$ cat src/rtl/regbank_arbiter.sv
// Two-requester round-robin arbiter in front of an 8-entry register bank.
// Each access takes one IDLE cycle to arbitrate and one ACCESS cycle to complete.
module regbank_arbiter #(
   parameter int WIDTH = 16,
   parameter int AW    = 3
) (
   input  logic             clk,
   input  logic             rst_n,
   input  logic             req0_i,
   input  logic             req1_i,
   input  logic             we0_i,
   input  logic             we1_i,
   input  logic [AW-1:0]    addr0_i,
   input  logic [AW-1:0]    addr1_i,
   input  logic [WIDTH-1:0] wdata0_i,
   input  logic [WIDTH-1:0] wdata1_i,
   output logic             gnt0_o,
   output logic             gnt1_o,
   output logic             rvalid0_o,
   output logic             rvalid1_o,
   output logic [WIDTH-1:0] rdata0_o,
   output logic [WIDTH-1:0] rdata1_o,
   output logic             busy_o
);

   localparam int DEPTH = 2 ** AW;

   typedef enum logic {
      IDLE,
      ACCESS
   } state_e;

   state_e             state_q, state_d;
   logic               win_q, win_d;
   logic               lastGnt_q, lastGnt_d;
   logic               we_q, we_d;
   logic [AW-1:0]      addr_q, addr_d;
   logic [WIDTH-1:0]   wdata_q, wdata_d;
   logic [WIDTH-1:0]   rdata_q, rdata_d;
   logic [DEPTH-1:0]   loadEn;
   logic [WIDTH-1:0]   bank_q [DEPTH];

   // On a tie the requester not granted last time wins; a lone requester always wins.
   always_comb begin
      state_d   = state_q;
      win_d     = win_q;
      lastGnt_d = lastGnt_q;
      we_d      = we_q;
      addr_d    = addr_q;
      wdata_d   = wdata_q;
      rdata_d   = rdata_q;
      unique case (state_q)
         IDLE: begin
            if (req0_i || req1_i) begin
               win_d   = (req0_i && req1_i) ? ~lastGnt_q : req1_i;
               we_d    = win_d ? we1_i : we0_i;
               addr_d  = win_d ? addr1_i : addr0_i;
               wdata_d = win_d ? wdata1_i : wdata0_i;
               rdata_d = bank_q[addr_d];
               state_d = ACCESS;
            end
         end
         ACCESS: begin
            lastGnt_d = win_q;
            state_d   = IDLE;
         end
      endcase
   end

   always_ff @(posedge clk or negedge rst_n) begin
      if (!rst_n) begin
         state_q   <= IDLE;
         win_q     <= 1'b0;
         lastGnt_q <= 1'b1;
         we_q      <= 1'b0;
         addr_q    <= '0;
         wdata_q   <= '0;
         rdata_q   <= '0;
      end else begin
         state_q   <= state_d;
         win_q     <= win_d;
         lastGnt_q <= lastGnt_d;
         we_q      <= we_d;
         addr_q    <= addr_d;
         wdata_q   <= wdata_d;
         rdata_q   <= rdata_d;
      end
   end

   // The only write path into the bank: one entry loads at the edge ending a write ACCESS.
   always_comb begin
      loadEn = '0;
      if (state_q == ACCESS && we_q) begin
         loadEn[addr_q] = 1'b1;
      end
   end

   always_ff @(posedge clk or negedge rst_n) begin
      if (!rst_n) begin
         for (int k = 0; k < DEPTH; k++) begin
            bank_q[k] <= '0;
         end
      end else begin
         for (int k = 0; k < DEPTH; k++) begin
            if (loadEn[k]) begin
               bank_q[k] <= wdata_q;
            end
         end
      end
   end

   assign busy_o    = (state_q == ACCESS);
   assign gnt0_o    = busy_o && !win_q;
   assign gnt1_o    = busy_o && win_q;
   assign rvalid0_o = gnt0_o && !we_q;
   assign rvalid1_o = gnt1_o && !we_q;
   assign rdata0_o  = rvalid0_o ? rdata_q : '0;
   assign rdata1_o  = rvalid1_o ? rdata_q : '0;

endmodule

$ cat config.mk
export PLATFORM = ihp-sg13g2
export DESIGN_NAME = regbank_arbiter
export DESIGN_NICKNAME = d
export VERILOG_FILES = /design/src/rtl/regbank_arbiter.sv
export SDC_FILE = /design/constraint.sdc
export NUM_CORES = 1
export LEC_CHECK = 0
export CAP_MARGIN = 40
export CORE_AREA = 20 20 265 268
export CTS_CLUSTER_DIAMETER = 30
export DETAILED_ROUTE_END_ITERATION = 6
export DIE_AREA = 0 0 285 288
export DONT_BUFFER_PORTS = 1
export PLACE_DENSITY = 0.48
export RECOVER_POWER = 100
export SYNTH_ARGS = -nofsm -noshare
export SYNTH_HDL_FRONTEND = slang
export SYNTH_SLANG_ARGS = --single-unit
$ cat constraint.sdc
create_clock -name clk -period 2.4 [get_ports clk]
set_input_delay 0.24 -clock clk [delete_from_list [all_inputs] [get_ports clk]]
set_output_delay 0.24 -clock clk [all_outputs]
set_load 0.01 [all_outputs]
==> metrics, run 1 <==
top cells by area, synth=dfrbpq_1 46%, mux2_1 19%, a221oi_1 3.9%, a22oi_1 3.6%, nand2_1 3.3%; minimum clock period=2.03 ns; area grow syn2layout=4.54%; Critical Path Sink Type=primary output; vias in the first global route=between 7,000 and 8,000; clock root cell=buf_8; crit path kind=register to primary output; Slew HR=between 80 and 90%; grt total ovfl=0; fillers=between 3,000 and 4,000; TNS Setup=0 ns; Register-to-Register Setup Slack=0.72 ns; clock input transition at the sequential cells of the worst setup and hold paths=about 0.03 ns; Netlist cell types=32; Metal4 usage=less than 1%; Total GRT Usage=6.63%; die height=around 290 um; Post-Syn Instances=940; FP Rows=64; global-route wire length before repair=just over 60 mm; Die X=285 um; H-Tree Depth=5; CP max FO=8; synthesized area=between 15,000 and 20,000 um^2; CTS Buf Count=between 40 and 50; actual slew at the worst max-slew pin=0.425 ns; Pwr Density=588 nW/um^2; hold_buf cts=0; failing checks=max-fanout violations; busiest grt layer=Metal2; DRT iter0 DRCs=between 300 and 400; Final Hold Vio Count=0; RSZ-0062 raised after global routing=no; Initial Util=between 20% and 30%; Mean Syn Cell Area=between 15 and 20 um^2; CTS tree=done; initial antenna violation count=0; most common cell in the netlist=mux2_1; Routed Antenna Nets=0; endpoint arrival time on the critical path=between 1.5 and 2 ns; Required @ worst endpoint=~2.2 ns; GR Metal3 Demand/Resource=a little under an eighth; Port Buffers=0; Max Freq=about 0.49 GHz; vias per cell=about 7.4; layout cell share with drive strength beyond 1=6.13%; detailed-placement wirelength estimate=28.6 mm; area of the multi-input gates=between 8000 and 9000 um^2; Longest Clk Path Bufs=3; largest net degree at the start of global routing=about 170; post-DR wirelength/cell=approximately 43 um; top_reg_cell synth=dfrbpq_1; DRT Pass-1 Iters=4; postcts setup bufs=0; Final Slew Violations=0; Yosys reg bits=167; top-area cell type share of the netlist area=between 40% and 50%; total power=between 0.01 and 0.015 W; Top Ports=81; DR vias=7,252; Metal2 Use GR=15.0%; drt total wl=around 42 mm; well tap count=0; syn_nets=roughly 1,000; R2R cell count=7; Register Area=between 8000 and 9000 um^2; leakage power=2650 nW; clk_skew=between 0.006 and 0.007 ns; Synth area leader=dfrbpq_1; sequential cell area fraction in the yosys report=~46%; nets=1,018; YS warnings=1; worst r2r dst=rdata_q[12]; Ant. Diodes=0; Max IR drop VDD=around 14 mV; die area=between 80,000 and 90,000 um^2; Min-Delay Path Class=primary input to async pin; core area=approximately 60,000 um^2; drc violations=0; most frequent cells after synthesis=184 x mux2_1, 167 x dfrbpq_1, 80 x nand2_1; Finish-stage setup viols=0; RR Startpoint=lastGnt_q; status=complete, but fails checks; clock sink total=~170; max-fanout violation count=1; GPL Wtd Cong=roughly 0.49; Clk Latency, worst-skew pair=0.37 ns; CP startpoint kind=register; final worst-path cycle share=a little over four fifths; post-cts resize count=0; Max-cap violations=0
==> layer usage <==
layer,wire [um],vias up,part of all wire [%]
Metal5,14,-,0.034
Metal1,-,3611,-
Metal2,20200,3515,48
Metal3,20500,124,49
Metal4,954,2,2.3
==> layout make-up <==
cell class / instances / area share (%)
Timing Repair Buffer: 99 / 3.90
Multi-Input combinational cell: 651 / 43.5
Clock inverter: 7 / 0.205
Inverter: 6 / 0.186
Sequential cell: 167 / 44.1
Clock buffer: 49 / 8.11
==> through the flow <==
step	setup WS, ns	cells	util (%)	hold slack, ns	cell area, um^2
3_5_place_dp	0.634	923	28.8	0.308	17000
6_report	0.372	979	31.3	0.0120	18600
2_1_floorplan	1.23	940	-	0.293	17800
5_1_grt	0.138	979	31.3	0.0472	18600
4_1_cts	0.228	979	31.4	0.0601	18600
3_3_place_gp	0.653	923	28.8	0.307	17000
==> state kept, by name, summed over array words and instances, names as in the netlist <==
signal and count:
bank_q 128, rdata_q 16, wdata_q 16, addr_q 3, busy_o 1, lastGnt_q 1
we_q 1, win_q 1
==> cell families after synthesis <==
logic type | synth area share (%)
DFF | 46.1
and+or+nand+nor | 15.2
muxes | 18.8
AOI/OAI and AO/OA | 11.6
buffers and inverters | 8.31
==> report_power, final <==
group          switching [W]  internal, W
registers           0.000612      0.00541
clock network       0.000950      0.00199
logic               0.000848      0.00111
==> how the worst max path moves through the flow <==
| stage | cells after the start | slack (ns) | from | end |
|---|---|---|---|---|
| CTS | 4 | 0.23 | busy_o | rdata1_o[10] |
| detailed placement | 4 | 0.63 | busy_o | rdata1_o[10] |
| floorplan | 10 | 1.23 | req0_i | rdata_q[11] |
| global route | 4 | 0.14 | busy_o | rdata1_o[11] |
| finish | 4 | 0.37 | busy_o | rdata1_o[10] |
| global placement | 4 | 0.65 | busy_o | rdata1_o[14] |
==> layout by cell type (no fill, tap or decap), types with 33 or more instances in the layout <==
| cell type | n |
|---|---|
| nand4_1 | 37 |
| a22oi_1 | 59 |
| buf_8 | 33 |
| a221oi_1 | 48 |
| a21o_1 | 41 |
| mux2_1 | 184 |
| buf_1 | 96 |
| dfrbpq_1 | 167 |
| nand2_1 | 81 |
| nand2b_1 | 62 |
| and2_1 | 51 |
==> critical path, stage by stage (launching register included) <==
cell      delay [ns]
dfrbpq_1        0.36
and2_1          0.23
nor2b_1         0.40
buf_1           0.26
and2_1          0.17
Power figures use the tool's default switching activity.
==> run 2, diff against run 1 <==
- ABC_AREA: unset -> 1
- CORE_AREA: 20 20 265 268 -> 20 20 242 245
- DIE_AREA: 0 0 285 288 -> 0 0 262 265
- PLACE_DENSITY: 0.48 -> 0.49
- clock period: 2.4 -> 2.1 ns (I/O delays scaled with it)
==> metrics, run 2 <==
endpoint arrival time on the critical path=2.14 ns (was 1.79 ns); minimum clock period=~1.9 ns; top_reg_cell synth=dfrbpq_1 (unchanged); Routed Antenna Nets=0 (unchanged); Die X=262 um (was 285 um); largest registers=bank_q (128), rdata_q (16), wdata_q (16) (unchanged); detailed-placement wirelength estimate=23.7 mm (was 28.6 mm); Post-Syn Instances=946 (was 940); Max Freq=~0.53 GHz; TNS Setup=0 ns (unchanged); Synth area leader=dfrbpq_1 (unchanged); die area=69,400 um^2 (was 82,100 um^2); Final Slew Violations=0 (unchanged); top-area cell type share of the netlist area=55.8% (was 46.1%); DRT iter0 DRCs=306 (was 363); postcts setup bufs=0 (unchanged); actual slew at the worst max-slew pin=0.415 ns (was 0.425 ns); core area=48,600 um^2 (was 59,200 um^2); Longest Clk Path Bufs=3 (unchanged); layout cell share with drive strength beyond 1=4.74% (was 6.13%); DR vias=6,805 (was 7,252); sequential cell area fraction in the yosys report=55.8% (was 46.1%); critical path launch point=lastGnt_q (was busy_o); worst r2r dst=wdata_q[11] (was rdata_q[12]); grt total ovfl=0 (unchanged); Netlist cell types=20 (was 32); crit path kind=register to register (was register to primary output); drt total wl=33.2 mm (was 41.7 mm); final worst-path cycle share=between 80% and 90%; post-DR wirelength/cell=30.2 um (was 42.6 um); Port Buffers=0 (unchanged); max-fanout violation count=1 (unchanged); post-cts resize count=0 (unchanged); Total GRT Usage=6.33% (was 6.63%); Biggest register=bank_q (unchanged); GPL Wtd Cong=0.505 (was 0.487); largest net degree at the start of global routing=168 (unchanged); Hold Worst Slack=-0.0308 ns (was 0.0120 ns); Mean Syn Cell Area=15.5 um^2 (was 18.9 um^2); CP max FO=8 (unchanged); Top Ports=81 (unchanged); die height=265 um (was 288 um); vias per cell=6.20 (was 7.41); CP startpoint kind=register (unchanged); Finish-stage setup viols=0 (unchanged); max FFs per register=128 (unchanged); Required @ worst endpoint=2.36 ns (was 2.16 ns); area grow syn2layout=17.0% (was 4.54%); H-Tree Depth=5 (unchanged); syn_nets=990 (was 984); most frequent cells in the layout=242 x nand2_1, 167 x dfrbpq_1, 147 x nand3_1 (was 184 x mux2_1, 167 x dfrbpq_1, 96 x buf_1); clock root cell=buf_8 (unchanged); CTS tree=done (unchanged); most common cell in the netlist=nand2_1 (was mux2_1); synthesized area=14,600 um^2 (was 17,800 um^2); RSZ-0062 raised after global routing=no (unchanged); clock input transition at the sequential cells of the worst setup and hold paths=0.03 ns (about the same); RR Startpoint=lastGnt_q (unchanged); Clk Latency, worst-skew pair=0.37 ns (about the same); clock sink total=167 (unchanged); global-route wire length before repair=50.0 mm (was 61.3 mm); initial antenna violation count=0 (unchanged); vias in the first global route=7,059 (was 7,792); Metal2 WL=16.2 mm (was 20.2 mm); well tap count=0 (unchanged); wire length on Metal4=404 um (was 954 um); status=complete, but fails checks (unchanged); commonest non-fill, non-tap cell in the layout=nand2_1 (was mux2_1); Register-to-Register Setup Slack=0.22 ns (was 0.72 ns); clk_skew=0.00439 ns (was 0.00607 ns); Initial Util=30.1% (was 30.0%); Yosys reg bits=167 (unchanged); Max IR drop VDD=8.06 mV (was 13.8 mV); nets=1,137 (was 1,018); CTS Buf Count=49 (unchanged); Cell Count, Final, Fillers Out=1,098 (was 979); Critical Path Sink Type=register (was primary output); Final Hold Vio Count=18 (was 0); Slew HR=83.4% (was 83.1%); Min-Delay Path Class=primary input to async pin (unchanged); FP Rows=58 (was 64); placed cell count=991 (was 923); Ant. Diodes=0 (unchanged); failing checks=negative hold slack, max-fanout violations (was max-fanout violations); most frequent cells after synthesis=237 x nand2_1, 167 x dfrbpq_1, 147 x nand3_1 (was 184 x mux2_1, 167 x dfrbpq_1, 80 x nand2_1); Top Metal Used=Metal4 (was Metal5); DRT Pass-1 Iters=4 (unchanged); YS warnings=1 (unchanged); Pwr Density=698 nW/um^2 (was 588 nW/um^2); top cells by area, synth=dfrbpq_1 56%, nand2_1 12%, nand3_1 9.1%, o21ai_1 8.2%, nand2b_1 3.0% (was dfrbpq_1 46%, mux2_1 19%, a221oi_1 3.9%, a22oi_1 3.6%, nand2_1 3.3%); Max-cap violations=0 (unchanged); WL Metal3=16.5 mm (was 20.5 mm); drc violations=0 (unchanged); Core Util, Final=35.3% (was 31.3%); leakage power=2060 nW (was 2650 nW); R2R cell count=8 (was 7)
-- run 2: critical path: stages (launching register included) --
cell and delay, ns:
dfrbpq_1 0.17, inv_1 0.04, nand2_1 0.10, buf_1 0.22
buf_1 0.21, nand3_1 0.11, dlygate4sd3_1 0.41, a22oi_1 0.11
dlygate4sd3_1 0.40
-- run 2: through the flow --
step,setup slack (ns),instance area (um^2),total power [W]
finish,0.218,17100,0.0120
global route,0.0694,17100,0.0126
CTS,0.229,17200,0.0121
detailed placement,0.353,14800,0.00856
global placement,0.365,14800,0.00854
floorplan,1.02,14600,0.00794
-- run 2: worst max path at each step --
stage	to	slack, ns	cells past startpoint
after floorplan	rdata_q[11]	1.02	9
after global placement	rdata_q[10]	0.36	11
after detailed placement	rdata_q[15]	0.35	11
after CTS	wdata_q[14]	0.23	9
after global routing	wdata_q[9]	0.07	9
final	wdata_q[11]	0.22	8
-- run 2: cell type report --
cell class                      count  area [um^2]
Fill cell                        3159        31500
Timing Repair Buffer              161         1630
Multi-Input combinational cell    654         5460
Inverter                           60          330
Clock inverter                      7         38.1
Clock buffer                       49         1500
Sequential cell                   167         8180
-- run 2: routing by layer --
layer | global-route usage (%) | up-vias
Metal1 | - | 3548
Metal2 | 14.1 | 3185
Metal3 | 11.4 | 72
Metal4 | 0 | 0
Metal5 | 0 | -
-- run 2: where the power goes --
| group | switching [W] | total [W] | internal [W] |
|---|---|---|---|
| Combinational | 0.00110 | 0.00199 | 0.000896 |
| Sequential | 0.000461 | 0.00663 | 0.00617 |
| Clock | 0.00106 | 0.00333 | 0.00227 |
-- run 2: cell families (layout without fill, tap and decap cells) --
| family | after synthesis | count (layout) | share of synthesized area (%) |
|---|---|---|---|
| flops | 167 | 167 | 55.8 |
| compound gates | 170 | 170 | 10.7 |
| buf+inv | 125 | 277 | 6.71 |
| simple gates | 484 | 484 | 26.7 |
-- run 2: repair_timing --
| item | in CTS | in global routing |
|---|---|---|
| hold buffers | 51 | 0 |
| hold endpoints to repair | 17 | 0 |
| setup endpoints to repair | 0 | 0 |
==> run 3, diff against run 2 <==
- MAX_ROUTING_LAYER: unset -> Metal4
- clock period: 2.1 -> 1.8 ns (I/O delays scaled with it)
==> metrics, run 3 (synthesis gave the netlist of run 2 again) <==
status=complete, but fails checks (unchanged); failing checks=negative hold slack, max-fanout violations (unchanged); clock input transition at the sequential cells of the worst setup and hold paths=0.03 ns (about the same); layout cell share with drive strength beyond 1=6.01% (was 4.74%); DR vias=6,672 (was 6,805); actual slew at the worst max-slew pin=0.611 ns (was 0.415 ns); commonest non-fill, non-tap cell in the layout=nand2_1 (unchanged); minimum clock period=1.71 ns (was 1.88 ns); detailed-placement wirelength estimate=23.3 mm (was 23.7 mm); Core Util, Final=35.6% (was 35.3%); Routed Antenna Nets=0 (unchanged); Die X=262 um (unchanged); GPL Wtd Cong=0.619 (was 0.505); WL Metal3=15.9 mm (was 16.5 mm); Port Buffers=0 (unchanged); RSZ-0062 raised after global routing=no (unchanged); drc violations=0 (unchanged); DRT Pass-1 Iters=4 (unchanged); leakage power=2050 nW (was 2060 nW); Flop pwr share=55.4% (was 55.5%); max-fanout violation count=1 (unchanged); most frequent cells in the layout=240 x nand2_1, 167 x dfrbpq_1, 147 x nand3_1 (was 242 x nand2_1, 167 x dfrbpq_1, 147 x nand3_1); wire length on Metal4=378 um (was 404 um); final worst-path cycle share=95.2% (was 89.6%); Gate power share=16.8% (was 16.7%); vias per cell=5.99 (was 6.20); clock sink total=167 (unchanged); RR Startpoint=lastGnt_q (unchanged); clock root cell=buf_8 (unchanged); initial antenna violation count=0 (unchanged); fillers=3,140 (was 3,159); Max-cap violations=0 (unchanged); Max IR drop VDD=13.0 mV (was 8.06 mV); Final Hold Vio Count=52 (was 18); Ant. Diodes=0 (unchanged); crit path kind=register to register (unchanged); area of the multi-input gates=5460 um^2 (about the same); H-Tree Depth=5 (unchanged); switching share of total power=21.7% (was 21.9%); die height=265 um (unchanged); post-DR wirelength/cell=28.9 um (was 30.2 um); clk_skew=0.00470 ns (was 0.00439 ns); largest registers=bank_q (128), rdata_q (16), wdata_q (16) (unchanged); clock power share=27.8% (was 27.9%); Internal=0.0109 W (was 0.00934 W); area grow syn2layout=18.3% (was 17.0%); Clk Latency, worst-skew pair=0.37 ns (about the same); Required @ worst endpoint=2.05 ns (was 2.36 ns); endpoint arrival time on the critical path=1.97 ns (was 2.14 ns); core area=48,600 um^2 (unchanged); Slew HR=75.7% (was 83.4%); Pwr Density=804 nW/um^2 (was 698 nW/um^2); grt total ovfl=0 (unchanged); FP Rows=58 (unchanged); die area=69,400 um^2 (unchanged); CP startpoint kind=register (unchanged); nets=1,153 (was 1,137); Metal2 WL=15.9 mm (was 16.2 mm); Longest Clk Path Bufs=3 (unchanged); NetSw=0.00303 W (was 0.00262 W); DRT iter0 DRCs=266 (was 306); drt total wl=32.2 mm (was 33.2 mm); Min-Delay Path Class=primary input to async pin (unchanged); global-route wire length before repair=49.1 mm (was 50.0 mm); Critical Path Sink Type=register (unchanged); CTS Buf Count=49 (unchanged); Top Ports=81 (unchanged); TNS Setup=0 ns (unchanged); CP max FO=8 (unchanged); Final Slew Violations=0 (unchanged); max FFs per register=128 (unchanged); Register Area=8180 um^2 (unchanged); largest net degree at the start of global routing=168 (unchanged); vias in the first global route=7,226 (was 7,059); CTS tree=done (unchanged); Hold Worst Slack=-0.0575 ns (was -0.0308 ns); Biggest register=bank_q (unchanged); Finish-stage setup viols=0 (unchanged); Initial Util=30.1% (unchanged); well tap count=0 (unchanged); Total GRT Usage=8.57% (was 6.33%); critical path launch point=lastGnt_q (unchanged); Max Freq=0.583 GHz (was 0.531 GHz)
## run 3: cell count changes in the layout (fill, tap and decap cells not counted)
cell     change
inv_1        -1
nand2_1      -2
buf_8        +3
inv_2        +1
buf_2        +9
nand2_2      +2
buf_1        +4
## run 3: final timing paths
| path | slack (ns) | depth (start not counted) | end |
|---|---|---|---|
| worst max register to register | 0.09 | 9 | wdata_q[6] |
| max in group asynchronous | 1.73 | 0 | rdata_q[1] |
| worst min register to register | 0.29 | 2 | bank_q[66] |
| worst max-delay path | 0.09 | 9 | wdata_q[6] |
| min in group clk | 0.12 | 3 | win_q |
| worst min-delay path | -0.06 | 0 | bank_q[89] |
## run 3: routing by layer
layer	track usage [%]	part of all wire, %
Metal4	0	1.2
Metal2	14.1	50
Metal3	10.9	49
Metal5	-	0
## run 3: metrics by stage
stage	std cells	power [W]	setup slack (ns)	cell area [um^2]	hold WS, ns
6_report	1114	0.0139	0.0859	17300	-0.0575
5_1_grt	1114	0.0146	0.00553	17300	0.119
4_1_cts	1113	0.0140	0.00568	17400	0.0461
3_5_place_dp	1006	0.00999	0.247	15000	0.279
3_3_place_gp	1006	0.00996	0.303	15000	0.275
2_1_floorplan	946	0.00926	0.734	14600	0.266
## run 3: power groups by stage
stage                     registers [W]  clock network, W  logic, W
after floorplan                 0.00758                 0   0.00168
after global placement          0.00778                 0   0.00217
after detailed placement        0.00776                 0   0.00223
after CTS                       0.00774           0.00393   0.00237
after global routing            0.00785           0.00409   0.00270
final                           0.00772           0.00388   0.00235
## run 3: critical path, stage by stage, from the launching register on
cell and delay (ns):
dfrbpq_1 0.17, inv_1 0.04, nand2_1 0.04, buf_2 0.11
buf_2 0.14, buf_2 0.14, nand3_1 0.10, dlygate4sd3_1 0.41
a22oi_1 0.08, dlygate4sd3_1 0.37
## run 3: layout make-up
| cell class | instances | area share (%) |
|---|---|---|
| clock inverters | 7 | 0.220 |
| multi-input cells | 654 | 31.5 |
| repair buffers | 177 | 10.5 |
| flip-flops and latches | 167 | 47.2 |
| clock buffers | 49 | 8.68 |
| inverters | 60 | 1.92 |
## run 3: timing repair
item                                   in CTS  in global routing
setup endpoints to repair                   0                 13
setup buffers                               0                  1
resized for setup                           0                  4
endpoints found under the hold margin      17                  0
hold buffers                               51                  0
